$ cat src/rtl/alu_pkg.sv
// Shared types for the arbitrated ALU: command encoding, arbiter states, default width.
package alu_pkg;

  localparam int ALU_W = 8;

  typedef enum logic [3:0] {
    OP_AND    = 4'd0,
    OP_XOR    = 4'd1,
    OP_OR     = 4'd2,
    OP_LSL    = 4'd3,
    OP_LSR    = 4'd4,
    OP_ADD    = 4'd5,
    OP_SUB    = 4'd6,
    OP_PASS_A = 4'd7
  } alu_op_e;

  typedef enum logic [1:0] {
    IDLE = 2'd0,
    EXEC = 2'd1,
    RESP = 2'd2
  } arb_state_e;

  // Upper half of the command space carries no operation.
  function automatic logic cmd_illegal(input logic [3:0] cmd);
    return cmd[3];
  endfunction

endpackage

$ cat src/rtl/alu.sv
// Combinational ALU: logic ops, single-bit shifts through a carry, wrapping add/sub.
module alu
  import alu_pkg::*;
#(
  parameter int W = ALU_W
) (
  input  alu_op_e        op,
  input  logic [W-1:0]   a,
  input  logic [W-1:0]   b,
  input  logic           cin,
  output logic [W-1:0]   rslt,
  output logic           cout
);

  always_comb begin
    rslt = '0;
    cout = 1'b0;
    case (op)
      OP_AND:    rslt = a & b;
      OP_XOR:    rslt = a ^ b;
      OP_OR:     rslt = a | b;
      OP_LSL:    {cout, rslt} = {a, cin};
      OP_LSR:    {rslt, cout} = {cin, a};
      OP_ADD:    rslt = a + b;
      OP_SUB:    rslt = a - b;
      OP_PASS_A: rslt = a;
      default:   rslt = '0;
    endcase
  end

endmodule

$ cat src/rtl/alu_arbiter.sv
// Two-requester round-robin front end sharing one ALU (grant -> exec -> response).
// Optional ALU_ARB_LOCK_EN adds req_lock so a requester can retain priority.
module alu_arbiter
  import alu_pkg::*;
#(
  parameter int W    = ALU_W,
  parameter int NREQ = 2
) (
  input  logic                     clk,
  input  logic                     rst_n,
  input  logic [NREQ-1:0]          req_valid,
  output logic [NREQ-1:0]          req_ready,
  input  logic [NREQ-1:0][3:0]     req_cmd,
  input  logic [NREQ-1:0][W-1:0]   req_a,
  input  logic [NREQ-1:0][W-1:0]   req_b,
  input  logic [NREQ-1:0]          req_cin,
`ifdef ALU_ARB_LOCK_EN
  input  logic [NREQ-1:0]          req_lock,
`endif
  output logic                     rsp_valid,
  input  logic                     rsp_ready,
  output logic                     rsp_id,
  output logic [W-1:0]             rsp_rslt,
  output logic                     rsp_cout,
  output logic                     rsp_err
);

  arb_state_e      state_q, state_d;
  logic            prio_q, prio_d;
  logic            gnt_q, gnt_d;
  logic [3:0]      cmd_q, cmd_d;
  logic [W-1:0]    a_q, a_d, b_q, b_d;
  logic            cin_q, cin_d;
  logic            rsp_id_q, rsp_id_d;
  logic [W-1:0]    rsp_rslt_q, rsp_rslt_d;
  logic            rsp_cout_q, rsp_cout_d;
  logic            rsp_err_q, rsp_err_d;

  logic [NREQ-1:0] ready_raw;
  logic            sel;
  logic            lock_hit;
  logic [W-1:0]    alu_rslt;
  logic            alu_cout;

  alu #(.W(W)) u_alu (
    .op   (alu_op_e'(cmd_q)),
    .a    (a_q),
    .b    (b_q),
    .cin  (cin_q),
    .rslt (alu_rslt),
    .cout (alu_cout)
  );

`ifdef ALU_ARB_LOCK_EN
  assign lock_hit = req_lock[gnt_q];
`else
  assign lock_hit = 1'b0;
`endif

  assign sel = req_valid[prio_q] ? prio_q : ~prio_q;

  always_comb begin
    state_d    = state_q;
    prio_d     = prio_q;
    gnt_d      = gnt_q;
    cmd_d      = cmd_q;
    a_d        = a_q;
    b_d        = b_q;
    cin_d      = cin_q;
    rsp_id_d   = rsp_id_q;
    rsp_rslt_d = rsp_rslt_q;
    rsp_cout_d = rsp_cout_q;
    rsp_err_d  = rsp_err_q;
    ready_raw  = '0;
    case (state_q)
      IDLE: begin
        if (|req_valid) begin
          ready_raw[sel] = 1'b1;
          gnt_d          = sel;
          cmd_d          = req_cmd[sel];
          a_d            = req_a[sel];
          b_d            = req_b[sel];
          cin_d          = req_cin[sel];
          state_d        = EXEC;
        end
      end
      EXEC: begin
        rsp_id_d  = gnt_q;
        rsp_err_d = cmd_illegal(cmd_q);
        // Illegal commands must not leak whatever the ALU happens to produce.
        rsp_rslt_d = rsp_err_d ? '0 : alu_rslt;
        rsp_cout_d = rsp_err_d ? 1'b0 : alu_cout;
        state_d    = RESP;
      end
      RESP: begin
        if (rsp_ready) begin
          state_d = IDLE;
          prio_d  = lock_hit ? gnt_q : ~gnt_q;
        end
      end
      default: state_d = IDLE;
    endcase
  end

  // Grant is combinational from IDLE; mask it so reset forces it low immediately.
  assign req_ready = ready_raw & {NREQ{rst_n}};

  always_ff @(posedge clk or negedge rst_n) begin
    if (!rst_n) begin
      state_q    <= IDLE;
      prio_q     <= 1'b0;
      gnt_q      <= 1'b0;
      cmd_q      <= '0;
      a_q        <= '0;
      b_q        <= '0;
      cin_q      <= 1'b0;
      rsp_id_q   <= 1'b0;
      rsp_rslt_q <= '0;
      rsp_cout_q <= 1'b0;
      rsp_err_q  <= 1'b0;
    end else begin
      state_q    <= state_d;
      prio_q     <= prio_d;
      gnt_q      <= gnt_d;
      cmd_q      <= cmd_d;
      a_q        <= a_d;
      b_q        <= b_d;
      cin_q      <= cin_d;
      rsp_id_q   <= rsp_id_d;
      rsp_rslt_q <= rsp_rslt_d;
      rsp_cout_q <= rsp_cout_d;
      rsp_err_q  <= rsp_err_d;
    end
  end

  assign rsp_valid = (state_q == RESP);
  assign rsp_id    = rsp_id_q;
  assign rsp_rslt  = rsp_rslt_q;
  assign rsp_cout  = rsp_cout_q;
  assign rsp_err   = rsp_err_q;

endmodule

$ cat config.mk
export PLATFORM = ihp-sg13g2
export DESIGN_NAME = alu_arbiter
export DESIGN_NICKNAME = d
export VERILOG_FILES = /design/src/rtl/alu_pkg.sv /design/src/rtl/alu.sv /design/src/rtl/alu_arbiter.sv
export SDC_FILE = /design/constraint.sdc
export NUM_CORES = 1
export LEC_CHECK = 0
export BUFFER_PORTS_ARGS = -buffer_cell sg13g2_buf_1
export CAP_MARGIN = 20
export CORE_MARGIN = 25
export CORE_UTILIZATION = 50
export CTS_CLUSTER_SIZE = 5
export DETAILED_ROUTE_END_ITERATION = 6
export PLACE_DENSITY = 0.76
export SLEW_MARGIN = 20
export SYNTH_ARGS = -nofsm -noshare
export SYNTH_HDL_FRONTEND = slang
export SYNTH_HIERARCHICAL = 1
export SYNTH_SLANG_ARGS = --single-unit
$ cat constraint.sdc
create_clock -name clk -period 2.2 [get_ports clk]
set_input_delay 0.11 -clock clk [delete_from_list [all_inputs] [get_ports clk]]
set_output_delay 0.11 -clock clk [all_outputs]
set_load 0.1 [all_outputs]
Word level (Yosys, flattened, before mapping)
Index checks and enable logic that the tools add are counted.
{"block": "word_totals", "register_bits": 36, "elab_cells": 62, "input_bits": 47, "out_inout_bits": 14}
{"block": "op_classes", "add_sub_neg": 2, "n_bitwise": 6, "eq_ne": 11, "order_cmp": 3, "reduce_logical": 7, "muxes": 22}
{"operator": "$pmux 8 s8", "n": 1}
{"operator": "$mux 8", "n": 5}
{"operator": "$eq 4x3->1 const B", "n": 4}
{"operator": "$add 8x8->8", "n": 1}
{"operator": "$and 8x8->8", "n": 1}
{"operator": "$eq 4x2->1 const B", "n": 2}
{"operator": "$mux 2", "n": 4}
{"operator": "$mux 4", "n": 2}
{"operator": "$or 8x8->8", "n": 1}
{"operator": "$sub 8x8->8", "n": 1}
{"operator": "$xor 8x8->8", "n": 1}
{"operator": "$mux 1", "n": 7}
{"operator": "$pmux 2 s3", "n": 1}
{"operator": "$reduce_and 2->1", "n": 3}
{"operator": "$eq 4x1->1 const B", "n": 1}
{"operator": "$logic_not 4->1", "n": 1}
{"operator": "$lt 1x2->1 const B", "n": 2}
{"operator": "$and 2x2->2", "n": 1}
{"operator": "$eq 2x1->1 const B", "n": 1}
{"operator": "$eq 2x2->1 const B", "n": 1}
{"operator": "$logic_not 2->1", "n": 1}
{"operator": "$ne 2x1->1 const B", "n": 1}
{"operator": "$ne 2x2->1 const B", "n": 1}
{"operator": "$not 1->1", "n": 2}
{"operator": "other kinds (5)", "n": 5}

Longest topological paths before layout
Gate-level depths: netlist (run 1).
{"block": "depth", "ltp_word": 10, "ltp_mapped": 11, "mapped_depth_nobuf": 10}

Cells and area by module
Netlist (run 1), hierarchy kept.
{"mod": "alu_arbiter", "cells_each": 190, "n_inst": 1, "area_per_inst_um2": 3374.8}
{"mod": "alu", "cells_each": 227, "n_inst": 1, "area_per_inst_um2": 2276.7}

Worst setup path after synthesis (run 1)
No wires, ideal clock.
{"block": "synth_timing", "kind": "flip-flop to flip-flop", "startpoint": "reg cmd_q[1]", "endpoint": "reg rsp_rslt_q[4] (netlist: rsp_rslt[4])", "stages_incl_launch_ff": 11, "path_slack_ps": 594, "synth_period_minus_slack_ps": 1606, "arrival_ps": 1477, "n_path_buf": 0, "cell_sequence": "dfrbpq_1 nor2b_2 nand2_2 mux2_1 a221oi_1 a21o_1 o21ai_1 xnor2_1 a21o_1 nand2b_1 o21ai_1"}
{"block": "synth_via", "elab_chain_len": 3, "word_cells_on_any_way": 10, "cone_classes": "eq/ne: 7; mux: 2; reduce/logical: 1"}
{"element": "start: declaration", "line": "alu_arbiter.sv:31", "text": "logic [3:0] cmd_q, cmd_d;"}
{"element": "start signal: assignment", "line": "alu_arbiter.sv:125", "text": "cmd_q <= cmd_d;"}
{"element": "$eq 4x3->1 (tied with other cells)", "line": "alu.sv:18", "text": "case (op)"}
{"element": "$pmux 8 s8 (*)", "line": "alu.sv:18"}
{"element": "via alu_rslt[4]", "line": "alu_arbiter.sv:42", "text": "logic [W-1:0] alu_rslt;"}
{"element": "$mux 8 (*)", "line": "alu_arbiter.sv:91", "text": "rsp_rslt_d = rsp_err_d ? '0 : alu_rslt;"}
{"element": "end signal: assignment", "line": "alu_arbiter.sv:130", "text": "rsp_rslt_q <= rsp_rslt_d;"}
{"element": "end: declaration", "line": "alu_arbiter.sv:35", "text": "logic [W-1:0] rsp_rslt_q, rsp_rslt_d;"}
The timed path passes the listed nets; every way through them passes the cells marked *.
A chain may end at the register's enable or synchronous reset.

Worst setup path after layout (run 1)
{"block": "layout_timing", "startpoint": "reg cmd_q[0]", "endpoint": "reg rsp_rslt_q[4] (netlist: rsp_rslt[4])"}
The elaborated chain is that of the path after synthesis.

==> metrics.md, run 1 <==
| Metric | Value |
|---|---|
| Run status | finished clean |
| Seq/Total Area, Yosys | 31.2% |
| Hold path depth | 3 |
| Total Routing Usage GR | 6.90% |
| Max-fanout violation count | 0 |
| Cell count after synthesis | 417 |
| Post-cts resize count | 0 |
| DP Area | 5980 um2 |
| Fmax | 0.530 GHz |
| Vias in the first global route | 3258 |
| Via count | 3317 |
| Skew-Pair Late Insertion Delay | 0.22 ns |
| Gate power share | 58.5% |
| Area of the die | 24400 um2 |
| P_int | 2.42 mW |
| TritonRoute pass-1 iters | 5 |
| CP arrival | 1.98 ns |
| Slowest CP cell | a221oi_1 |
| Ports | 61 |
| Die Y-Extent | 156 um |
| Top cell type by total area after synthesis | dfrbpq_1 |
| Top FF cell, synth | dfrbpq_1 |
| DRT iter0 DRCs | 290 |
| GP Congestion | 0.547 |
| Fraction of layout cells with a size suffix above 1 | 3.98% |
| Post-synth top area share | 31.2% |
| Top post-synthesis cells by area | dfrbpq_1, o21ai_1, nand4_1 |
| Placeable Area | 10800 um2 |
| Fin Setup TNS | 0 ns |
| FP Rows | 27 |
| Metal4 WL post-DR | 605 um |
| Largest stage delay, worst path | 0.40 ns |
| Number of synthesis warnings | 4 |
| N_diodes | 0 |
| Area growth syn-to-layout | 8.51% |
| Hold Path Class | in2reg |
| Clk sink count | 36 |
| Initial core utilization | 52.4% |
| Routed WL | 12.2 mm |
| Crit path depth | 10 |
| Total power | 4.42 mW |
| Fin crit share | 85.7% |
| Worst Path Required | 2.29 ns |
| Largest net degree at the start of global routing | 9 |
| WL Metal3 | 5.57 mm |
| First-pass GRT wire length | 19.6 mm |
| Post-CTS Repair Setup Buffers | 0 |
| Net Sw Frac | 45.3% |
| RSZ-0062 raised after global routing | no |
| CTS root buf | buf_4 |
| Final Max Slew Viols | 0 |
| Pwr/cell area | 722 nW/um2 |
| Critical Path Source Type | register |
| Max IR drop VDD | 18.5 mV |
| Final setup viols | 0 |
| CP delay by family, top | compound AO/OA/AOI/OAI gates |
| Crit-path max FO | 8 |
| Avg Cell Area, Syn | 13.6 um2 |
| Synth cell types | 33 |
| Post-CTS Hold Buffers | 0 |
| Critical path buffers and inverters | 0 |
| Sequential power share | 34.5% |
| Final net count | 547 |
| Top cells by count, synth | o21ai_1, nand4_1, dfrbpq_1, nand2_1, nand3_1 |
| Die W | 156 um |
| Min Tclk post-route | 1.89 ns |
| Synth Register Bits | 36 |
| Post-DP HPWL | 10.2 mm |
| GRT overflow | 0 |
| Htree depth | 3 |
| # Taps | 0 |
| Count leader, synth | o21ai_1 |
| CTS tree | done |
| Clock slew at reported path FFs | 0.05 ns |
| Slew @ Worst Pin | 0.429 ns |
| Initial antenna violation count | 0 |
| Worst Setup End Kind | register |
| Maxcap violations | 0 |
| Max Root-Sink Buffers | 2 |
| Crit-path cells | nand2b_2 > nor2_1 > a221oi_1 > a221oi_1 > a21o_1 > o21ai_1 > xnor2_1 > a21o_1 > nand2b_1 > o21ai_1 |
| Final Skew | 0.00935 ns |
| Switching pwr | 2.00 mW |
| WL Metal2 | 6.03 mm |
| Net Count, Synth | 464 |
| Num CTS Buffers | 9 |
| Worst rel slew slack | 82.9% |
| Crit Path Class | reg2reg |
| Cells on worst reg2reg path | 10 |
| Port bufs | 60 |
| Wire length per cell | 24.3 um |
| Clock share of power | 6.9% |
| Post-detailed-route count of antenna-violating nets | 0 |
| Leak pwr | 312 nW |
| DRC violations left | 0 |
| Via/cell ratio | 6.61 |
| Final hold vios | 0 |
| Final std cell area, no fill | 6130 um2 |
| Worst hold slack | 0.0665 ns |
| Mapped Area | 5650 um2 |
## final timing paths
kind	startpoint	end	slack, ns
min	req_b[15]	b_q[7]	0.07
min reg2reg	rsp_rslt[0]	rsp_rslt[0]	0.28
max reg2reg	cmd_q[0]	rsp_rslt[4]	0.31
max in group asynchronous	rst_n	b_q[1]	1.17
min in group asynchronous	rst_n	prio_q	0.16
max	cmd_q[0]	rsp_rslt[4]	0.31
## registers in the layout, summed over array words and instances, names as in the netlist
register and count:
a_q 8, cin_q 1, rsp_rslt 8, rsp_err 1, cmd_q 4, rsp_cout 1, prio_q 1, gnt_q 1
b_q 8, state_q 2, rsp_id 1
## cells in the final DEF (no fill, tap or decap), drive strengths merged
master and n:
buf 121, o21ai 65, nand4 45, dfrbpq 36, nand2 33, nand3 30, nand2b 23, nor2 21
a21oi 19, inv 17, xnor2 16, nor3 10, a221oi 10, a22oi 9, xor2 8, nor2b 8
a21o 7, or2 6, and2 5, mux2 5, and3 2, nand3b 2, nor4 2, and4 1
mux4 1
## power groups by stage
stage	Clock, mW	Combinational [mW]	Sequential [mW]
2_1_floorplan	0	2.01	1.72
3_3_place_gp	0	2.50	1.53
3_5_place_dp	0	2.56	1.54
4_1_cts	0.312	2.57	1.53
5_1_grt	0.336	2.85	1.57
6_report	0.307	2.59	1.53
## kinds of logic after synthesis
kind of cell | share of synthesized area (%)
muxes | 2.28
AOI/OAI and AO/OA | 19.4
xor gates and xnor gates | 6.16
and+or+nand+nor | 31.1
buffers and inverters | 9.89
DFF | 31.2
## per-layer routing
layer,vias up,track usage (%),share of wire [%]
Metal5,-,0,0
Metal4,0,0.339,5.0
Metal3,109,11.1,46
Metal2,1508,16.8,49
Metal1,1700,-,-
## final cells by class
type,instances,area [um2]
Fill cell,631,4640
Clock buffer,9,131
Timing Repair Buffer,112,816
Multi-Input combinational cell,328,3330
Sequential cell,36,1760
Clock inverter,4,21.8
Inverter,13,70.8
## tightest hold or removal path, cell delays in order
cell and delay [ns]:
buf_1 0.05, nand4_1 0.04, nand3_1 0.05
## stage by stage
stage	util, %	instances	worst slack [ns]
after floorplan	-	417	0.594
after global placement	55.5	489	0.411
after detailed placement	55.5	489	0.340
after CTS	56.9	502	0.319
after global routing	56.9	502	0.144
final	56.9	502	0.314
Note: power is estimated with default switching activity, not from simulation.
==> inputs of run 2 (changes only) <==
- BUFFER_PORTS_ARGS: -buffer_cell sg13g2_buf_1 -> not set
- DONT_BUFFER_PORTS: not set -> 1
- PLACE_DENSITY: 0.76 -> 0.7
==> run 2 against run 1 <==
Sequential power rose by 20%. Total power rose by 0.19%. Hold slack got worse by 0.061 ns. Flip-flop and latch count did not move. Cell area fell by 0.50%. Clock skew fell by 0.0053 ns. Worst setup slack improved by 0.021 ns. Maximum frequency rose by 1.1%. Combinational power fell by 12%. Highest routed layer unchanged.
==> metrics.md, run 2 (synthesized netlist as in run 1, its figures left out) <==
| Metric | Value |
|---|---|
| DRC violations left | 0 (unchanged) |
| Initial antenna violation count | 0 (unchanged) |
| Area of the die | 24400 um2 (unchanged) |
| Via count | 3228 (-2.7%) |
| Wire length per cell | 28.3 um (+16%) |
| Leak pwr | 323 nW (+3.6%) |
| Commonest cells after routing, fill and taps aside | o21ai_1, nand4_1, buf_1 |
| Post-cts resize count | 0 (unchanged) |
| Cells on worst reg2reg path | 10 (unchanged) |
| Most common cell after layout, fill and taps aside | o21ai_1 |
| Worst setup slack after layout | 0.335 ns (+0.0212 ns) |
| Worst hold slack | 0.00526 ns (-0.0612 ns) |
| Initial core utilization | 52.4% (unchanged) |
| Clk sink count | 36 (unchanged) |
| Crit Path Class | reg2reg |
| Post-DP HPWL | 9.81 mm (-3.9%) |
| CTS tree | done |
| FILL cells | 600 (-4.9%) |
| Final setup viols | 0 (unchanged) |
| Net Sw Frac | 45.4% (+0.16 points) |
| TritonRoute pass-1 iters | 4 (-1) |
| Fin Setup TNS | 0 ns (unchanged) |
| Num CTS Buffers | 9 (unchanged) |
| CP arrival | 1.97 ns (about the same) |
| Run status | finished clean |
| Largest net degree at the start of global routing | 25 (+16) |
| P_int | 2.42 mW (-0.10%) |
| Max IR drop VDD | 5.19 mV (-72%) |
| Switching pwr | 2.01 mW (+0.54%) |
| Max Root-Sink Buffers | 2 (unchanged) |
| Final net count | 507 (-7.3%) |
| GRT overflow | 0 (unchanged) |
| Routed WL | 13.1 mm (+7.1%) |
| Hold Path Class | in2reg |
| First-pass GRT wire length | 20.5 mm (+4.5%) |
| Pre-CTS setup slack | 0.383 ns (+0.0431 ns) |
| Worst Setup SP | cmd_q[2] |
| Crit Reg-Reg Startpoint | cmd_q[2] |
| Clock share of power | 7.0% (about the same) |
| Final Skew | 0.00404 ns (-0.00530 ns) |
| Die Y-Extent | 156 um (unchanged) |
| N_diodes | 0 (unchanged) |
| Total Routing Usage GR | 7.44% (+0.54 points) |
| Post-detailed-route count of antenna-violating nets | 0 (unchanged) |
| # Taps | 0 (unchanged) |
| Skew-Pair Late Insertion Delay | 0.23 ns (about the same) |
| CTS root buf | buf_4 |
| Crit-path max FO | 6 (-2) |
| Critical Path Source Type | register |
| Sequential power share | 41.3% (+6.8 points) |
| Reg2reg setup slack | 0.33 ns (+0.02 ns) |
| Worst hold endpoint | b_q[4] |
| Final Max Slew Viols | 0 (unchanged) |
| HP Start | req_valid[1] |
| Gate power share | 51.8% (-6.7 points) |
| Worst rel slew slack | 81.8% (-1.1 points) |
| Pwr/cell area | 727 nW/um2 (+0.70%) |
| Max-fanout violation count | 0 (unchanged) |
| Ports | 61 (unchanged) |
| Fin crit share | 84.8% (-0.96 points) |
| Utilization after layout | 56.6% (-0.29 points) |
| Area growth syn-to-layout | 7.96% |
| Hold path depth | 2 (-1) |
| RSZ-0062 raised after global routing | no |
| Worst Path Required | 2.30 ns (about the same) |
| GP Congestion | 0.550 (+0.68%) |
| Min Tclk post-route | 1.87 ns (-0.0212 ns) |
| Htree depth | 3 (unchanged) |
| Post-CTS Repair Setup Buffers | 0 (unchanged) |
| Clock slew at reported path FFs | 0.04 ns (about the same) |
| RR Endpoint | rsp_rslt[4] |
| Via/cell ratio | 6.99 (+5.7%) |
| Port bufs | 0 (-100%) |
| Worst Setup End Kind | register |
| FP Rows | 27 (unchanged) |
| Placeable Area | 10800 um2 (unchanged) |
| Slew @ Worst Pin | 0.456 ns (+0.0267 ns) |
| Fraction of layout cells with a size suffix above 1 | 3.90% (-0.088 points) |
| Vias in the first global route | 3151 (-3.3%) |
| Final hold vios | 0 (unchanged) |
| Die W | 156 um (unchanged) |
| DRT iter0 DRCs | 378 (+30%) |
| Maxcap violations | 0 (unchanged) |
| Fmax | 0.536 GHz (+1.1%) |
| Total power | 4.43 mW (+0.19%) |
==> run 2: changes by cell type in the layout (fill, tap and decap cells not counted) <==
cell           before  now
buf_1             110   43
buf_2               2    0
dlygate4sd3_1       0   29
==> run 2: power groups by stage <==
stage	Combinational, mW	Clock [mW]	Sequential [mW]
2_1_floorplan	2.01	0	1.72
3_5_place_dp	2.19	0	1.85
3_3_place_gp	2.15	0	1.84
6_report	2.29	0.308	1.83
5_1_grt	2.54	0.342	1.87
4_1_cts	2.24	0.315	1.83
==> run 2: layer usage <==
layer,global-route usage (%),vias to the layer above,wire length (um)
Metal5,0,-,0
Metal4,0.396,0,855
Metal3,11.2,126,5640
Metal2,19.1,1483,6580
Metal1,-,1619,-
==> run 2: cell type report <==
class	instances	area (um2)	area share, %
inverter	13	70.8	1.16
clock buffer	9	131	2.14
timing repair buffer	72	786	12.9
clock inverter	4	21.8	0.357
multi-input combinational	328	3330	54.6
sequential	36	1760	28.9
==> run 2: worst max-delay path, stage by stage, from the launching register on <==
cell and delay (ns):
dfrbpq_1 0.25, nor2b_2 0.20, nand2_2 0.13, mux2_1 0.15
a221oi_1 0.38, a21o_1 0.21, o21ai_1 0.07, xnor2_1 0.10
a21o_1 0.12, nand2b_1 0.06, o21ai_1 0.07
==> run 2: repair_timing <==
item / 4_1_cts / 5_1_grt
hold buffers: 22 / 7
endpoints found under the setup margin: 0 / 0
endpoints found under the hold margin: 24 / 5
==> run 2: how the worst max path moves through the flow <==
stage                  end  slack (ns)
4_1_cts        rsp_rslt[4]        0.37
5_1_grt        rsp_rslt[4]        0.21
3_3_place_gp   rsp_rslt[4]        0.44
2_1_floorplan  rsp_rslt[4]        0.59
3_5_place_dp   rsp_rslt[4]        0.38
6_report       rsp_rslt[4]        0.33
==> run 2: through the flow <==
| stage | area, um2 | instances |
|---|---|---|
| floorplan | 5650 | 417 |
| CTS | 5980 | 454 |
| finish | 6100 | 462 |
| global placement | 5470 | 419 |
| detailed placement | 5470 | 419 |
| global route | 6100 | 462 |
==> inputs of run 3 (changes only) <==
- clock period: 2.2 -> 1.9 ns (I/O delays scaled with it)
==> run 3 against run 2 <==
Global-route usage is 0.33 points higher. Highest routed layer unchanged. Sequential power is 13% higher. Critical path depth is 2 lower. Clock-buffer cell count stayed put. Largest cell class unchanged. Wire length is 5.6% higher. Combinational power is 25% higher. First-iteration DRC count is 33% lower. Clock power is 18% higher. Total power is 19% higher. Maximum frequency is 2.2% higher.
==> metrics.md, run 3 (synthesized netlist as in run 1, its figures left out) <==
| Metric | Value |
|---|---|
| Run status | finished clean |
| Routed WL | 13.8 mm (+5.6%) |
| First-pass GRT wire length | 21.6 mm (+5.4%) |
| Die Y-Extent | 156 um (unchanged) |
| Sequential power share | 39.2% (-2.1 points) |
| Via count | 3388 (+5.0%) |
| Ports | 61 (unchanged) |
| Port bufs | 0 (unchanged) |
| Area growth syn-to-layout | 12.2% |
| Clock slew at reported path FFs | 0.04 ns (about the same) |
| Utilization after layout | 58.8% (+2.2 points) |
| Initial core utilization | 52.4% (unchanged) |
| Fin crit share | 96.0% (+11 points) |
| Critical path buffers and inverters | 5 (+5) |
| Placed Instances | 425 (+1.4%) |
| Most common cell after layout, fill and taps aside | o21ai_1 |
| Die W | 156 um (unchanged) |
| Crit Reg-Reg Startpoint | prio_q |
| Via/cell ratio | 7.01 (+0.39%) |
| Largest net degree at the start of global routing | 25 (unchanged) |
| Leak pwr | 311 nW (-3.7%) |
| Final setup viols | 0 (unchanged) |
| Worst rel slew slack | 82.2% (+0.37 points) |
| Worst hold endpoint | a_q[7] |
| Worst Setup End Kind | register |
| Wire length per cell | 28.6 um (+0.98%) |
| Final Max Slew Viols | 0 (unchanged) |
| Skew-Pair Late Insertion Delay | 0.23 ns (about the same) |
| Hold Path Class | in2reg |
| Critical Path Source Type | register |
| Clk sink count | 36 (unchanged) |
| CP delay by family, top | buffers and inverters |
| Crit Path Class | reg2reg |
| DP Area | 5510 um2 (+0.80%) |
| CTS root buf | buf_4 |
| N_diodes | 0 (unchanged) |
| RSZ-0062 raised after global routing | yes |
| Most used cell, CP | buf_2 |
| Final net count | 528 (+4.1%) |
| Fmax | 0.548 GHz (+2.2%) |
| Cells on worst reg2reg path | 8 (-2) |
| Max Root-Sink Buffers | 2 (unchanged) |
| DRC violations left | 0 (unchanged) |
| Max-fanout violation count | 0 (unchanged) |
| Final std cell area, no fill | 6340 um2 (+3.9%) |
| Net Sw Frac | 45.0% (-0.47 points) |
| Largest stage delay, worst path | 0.41 ns (+0.03 ns) |
| Reg2reg setup slack | 0.08 ns (-0.26 ns) |
| Placeable Area | 10800 um2 (unchanged) |
| Maxcap violations | 0 (unchanged) |
| Crit-path cells | nand2b_2 > buf_2 > buf_2 > buf_2 > nand4_1 > dlygate4sd3_1 > nand3_1 > dlygate4sd3_1 |
| Crit-path max FO | 8 (+2) |
| GRT overflow | 0 (unchanged) |
| Htree depth | 3 (unchanged) |
| Max IR drop VDD | 9.93 mV (+91%) |
| Commonest cells after routing, fill and taps aside | o21ai_1, buf_1, nand4_1 |
| Vias in the first global route | 3242 (+2.9%) |
| Area of the die | 24400 um2 (unchanged) |
| Finished Layout Cells | 483 (+4.5%) |
| Fraction of layout cells with a size suffix above 1 | 5.18% (+1.3 points) |
| Gate power share | 54.0% (+2.2 points) |
| Post-detailed-route count of antenna-violating nets | 0 (unchanged) |
| # Taps | 0 (unchanged) |
| Min Tclk post-route | 1.82 ns (-0.0410 ns) |
| Pwr/cell area | 835 nW/um2 (+15%) |
| FP Rows | 27 (unchanged) |
| Post-DP HPWL | 10.0 mm (+2.0%) |
| CTS tree | done |
| DRT iter0 DRCs | 252 (-33%) |
| GP Congestion | 0.575 (+4.4%) |
| TritonRoute pass-1 iters | 4 (unchanged) |
| Final Skew | 0.00632 ns (+0.00228 ns) |
| Initial antenna violation count | 0 (unchanged) |
| Switching pwr | 2.38 mW (+18%) |
| Total Routing Usage GR | 7.77% (+0.33 points) |
| Clock share of power | 6.9% (about the same) |
| Slew @ Worst Pin | 0.447 ns (-0.00933 ns) |
| Slowest CP cell | dlygate4sd3_1 |
| Final hold vios | 0 (unchanged) |
| P_int | 2.91 mW (+20%) |
| HP Start | req_valid[1] |
| Hold path depth | 2 (unchanged) |
| RR Endpoint | cmd_q[3] |
| Num CTS Buffers | 9 (unchanged) |
| FILL cells | 597 (-0.50%) |
| Worst Path Required | 2.01 ns (-0.29 ns) |
| CP arrival | 1.93 ns (-0.04 ns) |
-- run 3: layout make-up --
cell class / instances / area, um2 / share of cell area (%)
clock buffers: 9 / 131 / 2.06
repair buffers: 93 / 1020 / 16.1
inverters: 13 / 70.8 / 1.12
multi-input cells: 328 / 3330 / 52.6
clock inverters: 4 / 21.8 / 0.343
flip-flops and latches: 36 / 1760 / 27.8
-- run 3: metrics by stage --
stage	hold WS, ns	TNS (ns)	setup WS, ns	total power, mW
floorplan	0.192	0	0.294	4.32
CTS	0.000141	0	0.0403	5.21
global placement	0.211	0	0.162	4.66
finish	0.000974	0	0.0758	5.29
global route	0.000359	-0.00912	-0.00536	5.67
detailed placement	0.211	0	0.119	4.71
-- run 3: worst max-delay path by stage --
stage          startpoint  depth (start not counted)           to
3_3_place_gp       b_q[0]                         10  rsp_rslt[5]
6_report           prio_q                          8     cmd_q[3]
3_5_place_dp       b_q[0]                         10  rsp_rslt[5]
4_1_cts            prio_q                          8     cmd_q[3]
2_1_floorplan    cmd_q[1]                         10  rsp_rslt[4]
5_1_grt            prio_q                          8     cmd_q[3]
-- run 3: routing by layer --
layer / wire length, um / up-vias / share of wire (%) / track usage, %
Metal1: - / 1662 / - / -
Metal5: 0 / - / 0 / 0
Metal2: 7020 / 1574 / 51 / 20.6
Metal4: 989 / 0 / 7.2 / 0.321
Metal3: 5790 / 152 / 42 / 11.3
-- run 3: power by group through the flow --
stage          clock network [mW]  registers (mW)  logic [mW]
2_1_floorplan                   0            1.99        2.33
3_3_place_gp                    0            2.08        2.58
3_5_place_dp                    0            2.09        2.62
4_1_cts                     0.368            2.08        2.76
5_1_grt                     0.399            2.11        3.16
6_report                    0.363            2.07        2.86
-- run 3: what timing repair did --
item | CTS | global route
hold endpoints to repair | 33 | 2
endpoints found under the setup margin | 0 | 9
hold buffers | 35 | 2
resized for setup | 0 | 7
setup buffers | 0 | 4
